--- config.mk ---
export PLATFORM = ihp-sg13g2
export DESIGN_NAME = id_ex_reg
export DESIGN_NICKNAME = d
export VERILOG_FILES = /design/src/rtl/id_ex_reg.sv
export SDC_FILE = /design/constraint.sdc
export NUM_CORES = 1
export LEC_CHECK = 0
export ABC_AREA = 1
export BUFFER_PORTS_ARGS = -buffer_cell sg13g2_buf_4
export CAP_MARGIN = 20
export CORE_AREA = 25 25 204 207
export CTS_CLUSTER_DIAMETER = 100
export CTS_CLUSTER_SIZE = 7
export DETAILED_ROUTE_END_ITERATION = 16
export DIE_AREA = 0 0 229 232
export PLACE_DENSITY = 0.76
export SETUP_SLACK_MARGIN = 0.3
export SLEW_MARGIN = 20
export SYNTH_ARGS = -nofsm -noshare
export SYNTH_HDL_FRONTEND = slang
export SYNTH_SLANG_ARGS = --single-unit
--- constraint.sdc ---
create_clock -name clk -period 2.25 [get_ports clk]
set_clock_uncertainty 0.1 [all_clocks]
set_input_delay 0.3375 -clock clk [delete_from_list [all_inputs] [get_ports clk]]
set_output_delay 0.3375 -clock clk [all_outputs]
set_load 0.02 [all_outputs]
--- src/rtl/id_ex_reg.sv ---
// ID/EX pipeline register: captures the control word and decoded operands for the EX stage,
// with stall (hold), flush (bubble injection) and a saturating count of loaded bubbles.
module id_ex_reg #(
  parameter int unsigned DATA_W     = 32,
  parameter int unsigned REG_ADDR_W = 5,
  parameter int unsigned CNT_W      = 16
) (
  input  logic                  clk,
  input  logic                  rst_n,
  input  logic                  id_valid,
  input  logic                  stall,
  input  logic                  flush,
  input  logic                  reg_dst,
  input  logic                  branch,
  input  logic                  mem_read,
  input  logic                  mem_write,
  input  logic                  mem_to_reg,
  input  logic                  alu_src,
  input  logic                  reg_write,
  input  logic                  jump,
  input  logic [1:0]            alu_op,
  input  logic [DATA_W-1:0]     pc_plus4,
  input  logic [DATA_W-1:0]     rd_data1,
  input  logic [DATA_W-1:0]     rd_data2,
  input  logic [DATA_W-1:0]     imm_ext,
  input  logic [REG_ADDR_W-1:0] rs,
  input  logic [REG_ADDR_W-1:0] rt,
  input  logic [REG_ADDR_W-1:0] rd,
  input  logic                  bubble_cnt_clr,
  output logic                  ex_reg_dst,
  output logic                  ex_branch,
  output logic                  ex_mem_read,
  output logic                  ex_mem_write,
  output logic                  ex_mem_to_reg,
  output logic                  ex_alu_src,
  output logic                  ex_reg_write,
  output logic                  ex_jump,
  output logic [1:0]            ex_alu_op,
  output logic [DATA_W-1:0]     ex_pc_plus4,
  output logic [DATA_W-1:0]     ex_rd_data1,
  output logic [DATA_W-1:0]     ex_rd_data2,
  output logic [DATA_W-1:0]     ex_imm_ext,
  output logic [REG_ADDR_W-1:0] ex_rs,
  output logic [REG_ADDR_W-1:0] ex_rt,
  output logic [REG_ADDR_W-1:0] ex_rd,
  output logic                  ex_valid,
  output logic [CNT_W-1:0]      bubble_cnt
);

  typedef struct packed {
    logic                  valid;
    logic                  reg_dst;
    logic                  branch;
    logic                  mem_read;
    logic                  mem_write;
    logic                  mem_to_reg;
    logic                  alu_src;
    logic                  reg_write;
    logic                  jump;
    logic [1:0]            alu_op;
    logic [DATA_W-1:0]     pc_plus4;
    logic [DATA_W-1:0]     rd_data1;
    logic [DATA_W-1:0]     rd_data2;
    logic [DATA_W-1:0]     imm_ext;
    logic [REG_ADDR_W-1:0] rs;
    logic [REG_ADDR_W-1:0] rt;
    logic [REG_ADDR_W-1:0] rd;
  } word_t;

  word_t            id_word;
  word_t            bubble_word;
  word_t            ex_q;
  logic             bubble_load;
  logic [CNT_W-1:0] cnt_q;

  always_comb begin
    bubble_word        = '0;
    bubble_word.alu_op = 2'b11;

    id_word            = '0;
    id_word.valid      = 1'b1;
    id_word.reg_dst    = reg_dst;
    id_word.branch     = branch;
    id_word.mem_read   = mem_read;
    id_word.mem_write  = mem_write;
    id_word.mem_to_reg = mem_to_reg;
    id_word.alu_src    = alu_src;
    id_word.reg_write  = reg_write;
    id_word.jump       = jump;
    id_word.alu_op     = alu_op;
    id_word.pc_plus4   = pc_plus4;
    id_word.rd_data1   = rd_data1;
    id_word.rd_data2   = rd_data2;
    id_word.imm_ext    = imm_ext;
    id_word.rs         = rs;
    id_word.rt         = rt;
    id_word.rd         = rd;
  end

  // Flush overrides stall; an invalid ID slot is discarded rather than held.
  assign bubble_load = flush | (~stall & ~id_valid);

  always_ff @(posedge clk or negedge rst_n) begin
    if (!rst_n) begin
      ex_q <= bubble_word;
    end else if (bubble_load) begin
      ex_q <= bubble_word;
    end else if (!stall) begin
      ex_q <= id_word;
    end
  end

  always_ff @(posedge clk or negedge rst_n) begin
    if (!rst_n) begin
      cnt_q <= '0;
    end else if (bubble_cnt_clr) begin
      cnt_q <= '0;
    end else if (bubble_load && (cnt_q != {CNT_W{1'b1}})) begin
      cnt_q <= cnt_q + 1'b1;
    end
  end

  assign ex_valid      = ex_q.valid;
  assign ex_reg_dst    = ex_q.reg_dst;
  assign ex_branch     = ex_q.branch;
  assign ex_mem_read   = ex_q.mem_read;
  assign ex_mem_write  = ex_q.mem_write;
  assign ex_mem_to_reg = ex_q.mem_to_reg;
  assign ex_alu_src    = ex_q.alu_src;
  assign ex_reg_write  = ex_q.reg_write;
  assign ex_jump       = ex_q.jump;
  assign ex_alu_op     = ex_q.alu_op;
  assign ex_pc_plus4   = ex_q.pc_plus4;
  assign ex_rd_data1   = ex_q.rd_data1;
  assign ex_rd_data2   = ex_q.rd_data2;
  assign ex_imm_ext    = ex_q.imm_ext;
  assign ex_rs         = ex_q.rs;
  assign ex_rt         = ex_q.rt;
  assign ex_rd         = ex_q.rd;
  assign bubble_cnt    = cnt_q;

endmodule

==> qor.yml, run 1 <==
slew_viol_final: 0
wl_per_cell_um: 29.1
max_cap_violations: 0
postSynthAreaPerCell_um2: 16.5
dr_wl_metal4_um: 765
final_util: 0.626
fmax_mhz: 534
reg2regPathDepth: 11
worst-setup-path-type: "reg -> reg"
violations: "fanout limit"
p_per_area_nw_per_um2: 416
dp_hpwl_um: 29700
drv_fanout: 1
p_leak_nw: 924
grt_use_total: 0.0900
critPathArrivalTime_ns: 2.02
stdcell_area_um2: 19800
cts_made_buffers: 49
post-route-period-util: 0.832
hold_path_class: "in -> reg"
reg2reg_slack_ns: 0.38
insertion_delay_ns: 0.37
start_util: 0.408
cts_buffer_depth: 3
endpoint_kind: "flop"
grt_max_degree: 17
area.growth.synth_to_final_pct: 53.2
path_clk_slew_ns: 0.03
status: "complete, but fails checks"
ys_seq_elements: 170
wl_metal2_um: 19400
whs_ns: 0.0328
crit_start: "bubble_cnt[1]$_DFFE_PN0P_"
synth_cells: 784
metal3_length_um: 16100
holdCritStartpoint: "alu_op[0]"
layout_commonest_cell: "buf_4"
rr_startpoint: "bubble_cnt[1]$_DFFE_PN0P_"
crit_required_ns: 2.40
firstDrtPassIters: 4
n_tap_cell: 0
synth_cell_type_count: 16
vdd_ir_drop_max_uv: 5690
min_delay_worst_endpoint: "ex_alu_op[0]$_DFFE_PN1P_"
portBuffers: 328
layout_common_cells: "329 x buf_4, 183 x inv_1, 169 x dfrbpq_1"
ioPinCount: 329
nNetsFinal: 1394
grt_pass1_vias: 6821
cts_root_buf: "buf_8"
p_total_w: 0.00826
tightest_slew_ns: 0.237
cts.sinks: 170
hold_violations: 0
vias: 6500
hold_depth: 2
dieArea_um2: 53100
placed_cell_area_um2: 18100
maxSlewHeadroom: 0.905
rows: 47
chipHeight_um: 232
viasPerCell: 5.23
globalRouteOverflowTotal: 0
r2r_end: "bubble_cnt[14]$_DFFE_PN0P_"
core_area_um2: 31700
finalSetupTns_ns: 0
antenna_found_initial: 0
antenna_cells: 0
drive_above_1_share: 0.335
cp-start-kind: "flop"
yosysWarnings: 1
totalWireLength_um: 36200
min_period_ns: 1.87
drtAntennaViolNets: 0
drc: 0
syn-num-nets: 943
syn-cell-area_um2: 13000
grt_pass1_wl_um: 52800
setup_violations: 0
die_width_um: 229
cts_tree: "done"
h-tree-depth: 5
rsz0062_at_grt: "false"
worstPathMaxFanout: 6
synth_seq_area_share: 0.643
gp_congestion: 0.611
drtIter0Drc: 262
==> routing by layer <==
layer / track usage / vias up / part of all wire
Metal5: 0 / - / 0
Metal1: - / 3440 / -
Metal3: 0.140 / 90 / 0.44
Metal4: 0.00163 / 0 / 0.021
Metal2: 0.226 / 2970 / 0.54
==> cell families (layout without fill, tap and decap cells) <==
group | after synthesis | count (layout) | share of synthesized area
and+or+nand+nor | 246 | 246 | 0.152
buffers and inverters | 212 | 671 | 0.0963
DFF | 170 | 170 | 0.643
AOI/OAI and AO/OA | 156 | 156 | 0.109
==> worst max-delay path, cell delays in order, from the launching register on <==
cell and delay, ns:
dfrbpq_1 0.22, nand2_2 0.08, nor3_2 0.13, nand4_1 0.19, nor3_2 0.18, nand4_1 0.18
nor3_2 0.13, nand3_1 0.14, nand2_2 0.08, buf_1 0.15, nand3_1 0.12, nand2_2 0.05
==> layout make-up <==
class | instances | area [um2]
Inverter | 173 | 942
Clock buffer | 49 | 1500
Clock inverter | 10 | 54.4
Fill cell | 1593 | 11900
Multi-Input combinational cell | 402 | 3390
Timing Repair Buffer | 439 | 5630
Sequential cell | 170 | 8330
==> report_power, final <==
part	internal, W	switching [W]
clock	0.00212	0.000985
sequential	0.00432	0.0000721
combinational	0.000383	0.000384
total	0.00682	0.00144
==> cell usage after synthesis <==
cell	count	area, um2
nand3_1	16	145
nand2_2	23	250
nand2_1	166	1200
nand4_1	3	32.7
nor3_2	3	49.0
inv_1	173	942
buf_8	1	23.6
nor4_1	1	10.9
buf_1	37	269
buf_4	1	14.5
o21ai_1	153	1390
a21oi_1	3	27.2
nor2_1	19	138
nor3_1	14	127
dfrbpq_1	170	8330
nand2b_1	1	9.07
==> stage by stage <==
stage	instances	setup WS, ns
CTS	1227	0.326
global placement	1165	0.328
floorplan	784	0.471
finish	1243	0.378
global route	1243	0.252
detailed placement	1165	0.253
==> worst max path at each step <==
stage | cells after the start | slack, ns | end
5_1_grt | 11 | 0.25 | bubble_cnt[13]$_DFFE_PN0P_
2_1_floorplan | 12 | 0.47 | bubble_cnt[14]$_DFFE_PN0P_
3_3_place_gp | 12 | 0.33 | bubble_cnt[4]$_DFFE_PN0P_
3_5_place_dp | 12 | 0.25 | bubble_cnt[3]$_DFFE_PN0P_
6_report | 11 | 0.38 | bubble_cnt[14]$_DFFE_PN0P_
4_1_cts | 12 | 0.33 | bubble_cnt[3]$_DFFE_PN0P_
==> what timing repair did <==
action,CTS,global route
setup buffers,2,15
hold buffers,1,1
gates resized for setup,0,3
hold endpoints to repair,1,1
pin swaps,2,3
endpoints found under the setup margin,8,15
Power figures use the tool's default switching activity.
==> run 2, diff against run 1 <==
==> constraint.sdc (replaced) <==
create_clock -name clk -period 1.9 [get_ports clk]
set_clock_uncertainty 0.1 [all_clocks]
set_input_delay 0.285 -clock clk [delete_from_list [all_inputs] [get_ports clk]]
set_output_delay 0.285 -clock clk [all_outputs]
set_load 0.02 [all_outputs]
==> run 2 against run 1 <==
Net effect:
- the run still ends with fanout limit unresolved
- power increased by 22%
- final area is 14% higher
- fmax is 5.9% higher
- non-clock buffer count increased by 167
- first-iteration DRC count rose by 130%
- clock power is 19% higher
- critical path type unchanged
- critical endpoint is now bubble_cnt[2]$_DFFE_PN0P_
- largest power group unchanged
==> qor.yml, run 2 (same netlist as run 1, synthesis figures left out) <==
drv_fanout: 1  # unchanged
drc: 0  # unchanged
insertion_delay_ns: 0.37  # about the same
ioPinCount: 329  # unchanged
p_per_area_nw_per_um2: 447  # +7.5%
path_clk_slew_ns: 0.02  # about the same
critPathArrivalTime_ns: 1.91  # -0.11 ns
regArea_um2: 8340  # about the same
slew_viol_final: 0  # unchanged
placed_cell_area_um2: 18200  # +0.35%
grt_use_total: 0.108  # +0.0184
n_tap_cell: 0  # unchanged
nNetsFinal: 1561  # +12%
h-tree-depth: 5  # unchanged
totalWireLength_um: 43800  # +21%
die_width_um: 229  # unchanged
layout_commonest_cell: "buf_4"
endpoint_kind: "flop"
tightest_slew_ns: 0.256  # +0.0184 ns
hold_violations: 0  # unchanged
grt_pass1_vias: 7838  # +15%
fmax_mhz: 566  # +5.9%
globalRouteOverflowTotal: 0  # unchanged
rows: 47  # unchanged
stdcell_area_um2: 22500  # +14%
cts_tree: "done"
cts_buffer_depth: 3  # unchanged
drtAntennaViolNets: 0  # unchanged
grt_max_degree: 17  # unchanged
worst-setup-path-type: "reg -> reg"
core_area_um2: 31700  # unchanged
chipHeight_um: 232  # unchanged
start_util: 0.408  # unchanged
nFillCells: 1280  # -20%
grt_pass1_wl_um: 63500  # +20%
setup_violations: 0  # unchanged
area.growth.synth_to_final_pct: 73.8
portBuffers: 328  # unchanged
maxSlewHeadroom: 0.898  # -0.00734
viasPerCell: 5.40  # +3.3%
antenna_found_initial: 0  # unchanged
dp_hpwl_um: 30100  # +1.2%
drive_above_1_share: 0.314  # -0.0210
hold_path_class: "in -> reg"
crit_required_ns: 2.04  # -0.36 ns
worstPathMaxFanout: 2  # -4
cts_root_buf: "buf_8"
max_cap_violations: 0  # unchanged
antenna_cells: 0  # unchanged
gp_congestion: 0.621  # +1.7%
cts.sinks: 170  # unchanged
layout_common_cells: "329 x buf_4, 182 x inv_1, 166 x dfrbpq_1"
wl_per_cell_um: 31.0  # +6.5%
cp-start-kind: "flop"
finalSetupTns_ns: 0  # unchanged
vias: 7630  # +17%
firstDrtPassIters: 4  # unchanged
dieArea_um2: 53100  # unchanged
violations: "fanout limit"
vdd_ir_drop_max_uv: 5290  # -6.9%
cts_made_buffers: 49  # unchanged
post-route-period-util: 0.931  # +0.0988
p_leak_nw: 838  # -9.3%
rsz0062_at_grt: "true"
status: "complete, but fails checks"
multi_input_area_um2: 3450  # +1.7%
min_period_ns: 1.77  # -0.103 ns
drtIter0Drc: 599  # +130%
run 2: cell type report:
cell class                      count  area share
Sequential cell                   170       0.370
Inverter                          173      0.0419
Clock inverter                     10     0.00242
Timing Repair Buffer              606       0.365
Clock buffer                       51      0.0674
Multi-Input combinational cell    402       0.153
run 2: critical path: stages, from the launching register on:
cell and delay, ns:
dfrbpq_2 0.19, nand2_2 0.04, buf_1 0.07, buf_2 0.07, buf_1 0.06, buf_1 0.06, buf_1 0.06, buf_1 0.06
buf_1 0.07, buf_1 0.08, buf_1 0.07, buf_1 0.07, buf_1 0.06, buf_1 0.07, buf_1 0.08, buf_2 0.10
nor2_2 0.05, buf_1 0.09, nor3_2 0.11, nand2_2 0.08, nand2_2 0.03
run 2: stage by stage:
| stage | cells | total power, W | hold slack (ns) | setup WS [ns] | utilization |
|---|---|---|---|---|---|
| 6_report | 1412 | 0.0101 | 0.0224 | 0.132 | 0.710 |
| 4_1_cts | 1408 | 0.0101 | 0.00301 | 0.195 | 0.708 |
| 2_1_floorplan | 784 | 0.00552 | 0.168 | 0.174 | - |
| 5_1_grt | 1412 | 0.0104 | 0.00139 | 0.0419 | 0.710 |
| 3_3_place_gp | 1169 | 0.00614 | 0.179 | 0.134 | 0.573 |
| 3_5_place_dp | 1169 | 0.00615 | 0.181 | 0.0248 | 0.573 |
run 2: path summary, 6_finish.rpt:
path	start	to	slack, ns	cells after the start
worst max-delay path	bubble_cnt[0]$_DFFE_PN0P_	bubble_cnt[2]$_DFFE_PN0P_	0.13	20
worst min-delay path	rd_data2[2]	ex_rd_data2[2]$_DFFE_PN0P_	0.02	3
worst max register to register	bubble_cnt[0]$_DFFE_PN0P_	bubble_cnt[2]$_DFFE_PN0P_	0.13	20
worst min register to register	ex_imm_ext[23]$_DFFE_PN0P_	ex_imm_ext[23]$_DFFE_PN0P_	0.19	2
max in group asynchronous	rst_n	bubble_cnt[8]$_DFFE_PN0P_	1.07	4
min in group asynchronous	rst_n	ex_imm_ext[19]$_DFFE_PN0P_	0.15	2
run 2: where the power goes:
group	total (W)	internal, W	switching [W]
registers	0.00520	0.00511	0.0000906
logic	0.00117	0.000631	0.000542
clock network	0.00370	0.00252	0.00118
run 2: routing by layer:
metal	global-route usage	up-vias	wire [um]
Metal4	0.00611	2	2210
Metal5	0	-	7
Metal2	0.286	3566	23700
Metal1	-	3790	-
Metal3	0.155	272	17900
run 2: timing repair:
action / 4_1_cts / 5_1_grt
pin swaps: 7 / 9
resized for setup: 13 / 11
hold buffers: 148 / 0
endpoints found under the setup margin: 16 / 16
endpoints found under the hold margin: 148 / 0
setup buffers: 30 / 4
==> run 3, diff against run 2 <==
--- a/config.mk
+++ b/config.mk
@@ -8,11 +8,11 @@
 export ABC_AREA = 1
 export BUFFER_PORTS_ARGS = -buffer_cell sg13g2_buf_4
 export CAP_MARGIN = 20
-export CORE_AREA = 25 25 204 207
+export CORE_AREA = 24 24 203 206
 export CTS_CLUSTER_DIAMETER = 100
 export CTS_CLUSTER_SIZE = 7
 export DETAILED_ROUTE_END_ITERATION = 16
-export DIE_AREA = 0 0 229 232
+export DIE_AREA = 0 0 227 230
 export PLACE_DENSITY = 0.76
 export SETUP_SLACK_MARGIN = 0.3
 export SLEW_MARGIN = 20
==> constraint.sdc (replaced) <==
create_clock -name clk -period 1.8 [get_ports clk]
set_clock_uncertainty 0.1 [all_clocks]
set_input_delay 0.27 -clock clk [delete_from_list [all_inputs] [get_ports clk]]
set_output_delay 0.27 -clock clk [all_outputs]
set_load 0.02 [all_outputs]
==> run 3 against run 2 <==
Net effect:
- highest routed layer unchanged
- critical path depth down 6
- die area decreased by 1.7%
- final area increased by 0.26%
- the flow still finishes with violations (fanout limit)
- combinational power increased by 5%
==> qor.yml, run 3 (same netlist as run 1, synthesis figures left out) <==
status: "complete, but fails checks"
violations: "fanout limit"
instances_no_fill: 1414  # +0.14%
area.growth.synth_to_final_pct: 74.3
hold_violations: 0  # unchanged
cp.depth: 14  # -30%
die_width_um: 227  # -0.87%
wl_per_cell_um: 30.8  # -0.92%
firstDrtPassIters: 4  # unchanged
reg2regPathDepth: 14  # -30%
nNetsFinal: 1563  # +0.13%
grt_max_degree: 17  # unchanged
vias: 7696  # +0.87%
slew_viol_final: 0  # unchanged
whs_ns: 0.00944  # -0.0130 ns
cts_root_buf: "buf_8"
tightest_slew_ns: 0.413  # +0.158 ns
dieArea_um2: 52200  # -1.7%
start_util: 0.408  # unchanged
maxSlewHeadroom: 0.835  # -0.0629
grt_use_total: 0.111  # +0.00231
crit_top_cell: "buf_1"
gp_congestion: 0.608  # -2.1%
stdcell_area_um2: 22600  # +0.26%
endpoint_kind: "flop"
cp-start-kind: "flop"
dr_wl_metal4_um: 2110  # -4.6%
rsz0062_at_grt: "true"
vdd_ir_drop_max_uv: 8350  # +58%
wl_metal2_um: 23700  # -0.15%
hold_depth: 3  # unchanged
setup_violations: 0  # unchanged
hold_path_class: "in -> reg"
drtAntennaViolNets: 0  # unchanged
antenna_found_initial: 0  # unchanged
drive_above_1_share: 0.309  # -0.00540
crit_required_ns: 1.95  # -0.09 ns
portBuffers: 328  # unchanged
dpl.cell_count: 1177  # +0.68%
max_cap_violations: 0  # unchanged
post-route-period-util: 0.945  # +0.0141
critPathArrivalTime_ns: 1.85  # -0.06 ns
drc: 0  # unchanged
chipHeight_um: 230  # -0.86%
critPathSlowestCell: "dfrbpq_2"
core_area_um2: 31700  # unchanged
n_tap_cell: 0  # unchanged
metal3_length_um: 17700  # -1.1%
layout_common_cells: "332 x buf_4, 181 x inv_1, 166 x dfrbpq_1"
ioPinCount: 329  # unchanged
viasPerCell: 5.44  # +0.72%
cts_made_buffers: 49  # unchanged
p_per_area_nw_per_um2: 471  # +5.2%
antenna_cells: 0  # unchanged
worstPathMaxFanout: 3  # +1
dp_hpwl_um: 29900  # -0.67%
path_cells: "inv_2, nor3_2, nand4_1, buf_1, nor3_2, nand4_1, nor3_2, nand3_1, buf_1, buf_1, buf_1, buf_1, nand4_1, nand2_1"
cts.sinks: 170  # unchanged
layout_commonest_cell: "buf_4"
min_period_ns: 1.70  # -0.0678 ns
rows: 47  # unchanged
grt_pass1_wl_um: 63700  # +0.24%
finalSetupTns_ns: 0  # unchanged
h-tree-depth: 5  # unchanged
p_leak_nw: 841  # +0.30%
path_clk_slew_ns: 0.03  # about the same
totalWireLength_um: 43500  # -0.78%
path_delay_family: "simple AND/OR/NAND/NOR gates"
drv_fanout: 1  # unchanged
cts_buffer_depth: 3  # unchanged
max_stage_delay_ns: 0.20  # about the same
insertion_delay_ns: 0.37  # about the same
cts_tree: "done"
critical_path_buf_inv_count: 6  # -9
drtIter0Drc: 528  # -12%
grt_pass1_vias: 8009  # +2.2%
globalRouteOverflowTotal: 0  # unchanged
worst-setup-path-type: "reg -> reg"
fmax_mhz: 588  # +4.0%
placed_cell_area_um2: 18300  # +0.40%
-- run 3: area by class of cell --
| class | count | area, um2 |
|---|---|---|
| fillers | 1255 | 9140 |
| flip-flops and latches | 170 | 8340 |
| repair buffers | 608 | 8300 |
| multi-input cells | 402 | 3430 |
| clock buffers | 51 | 1520 |
| inverters | 173 | 945 |
| clock inverters | 10 | 54.4 |
-- run 3: timing repair --
action                     in CTS  in global routing
setup buffers                  18                  6
hold endpoints to repair      152                  0
hold buffers                  152                  0
pin swaps                       6                  4
resized for setup              14                  6
setup endpoints to repair      16                 16
-- run 3: per-stage QoR --
step | setup WS [ns] | utilization | total power (W)
6_report | 0.0995 | 0.712 | 0.0106
5_1_grt | -0.0120 | 0.712 | 0.0109
4_1_cts | 0.153 | 0.710 | 0.0106
3_5_place_dp | 0.0455 | 0.575 | 0.00650
3_3_place_gp | 0.140 | 0.575 | 0.00648
2_1_floorplan | 0.0739 | - | 0.00583
-- run 3: worst reg2reg max path, stage delays in order, from the launching register on --
cell and delay [ns]:
dfrbpq_2 0.20, inv_2 0.04, nor3_2 0.11, nand4_1 0.14
buf_1 0.11, nor3_2 0.08, nand4_1 0.16, nor3_2 0.11
nand3_1 0.14, buf_1 0.10, buf_1 0.06, buf_1 0.06
buf_1 0.07, nand4_1 0.04, nand2_1 0.05
-- run 3: worst paths after layout --
kind / start / to / slack [ns]
worst min-delay path: rd_data2[10] / ex_rd_data2[10]$_DFFE_PN0P_ / 0.009
worst min register to register: ex_rd_data1[31]$_DFFE_PN0P_ / ex_rd_data1[31]$_DFFE_PN0P_ / 0.19
worst max register to register: bubble_cnt[2]$_DFFE_PN0P_ / bubble_cnt[0]$_DFFE_PN0P_ / 0.1
min in group asynchronous: rst_n / ex_imm_ext[22]$_DFFE_PN0P_ / 0.14
max in group asynchronous: rst_n / ex_pc_plus4[13]$_DFFE_PN0P_ / 0.94
worst max-delay path: bubble_cnt[2]$_DFFE_PN0P_ / bubble_cnt[0]$_DFFE_PN0P_ / 0.1
-- run 3: routing by layer --
metal / part of all wire / vias to the layer above / global-route usage
Metal5: 0.000023 / - / 0
Metal4: 0.048 / 2 / 0.00657
Metal3: 0.41 / 263 / 0.158
Metal2: 0.54 / 3642 / 0.295
Metal1: - / 3789 / -
-- run 3: power by group --
part | internal [W] | total [W] | switching (W)
logic | 0.000671 | 0.00123 | 0.000564
clock network | 0.00266 | 0.00390 | 0.00124
registers | 0.00540 | 0.00549 | 0.0000967
total | 0.00873 | 0.0106 | 0.00190
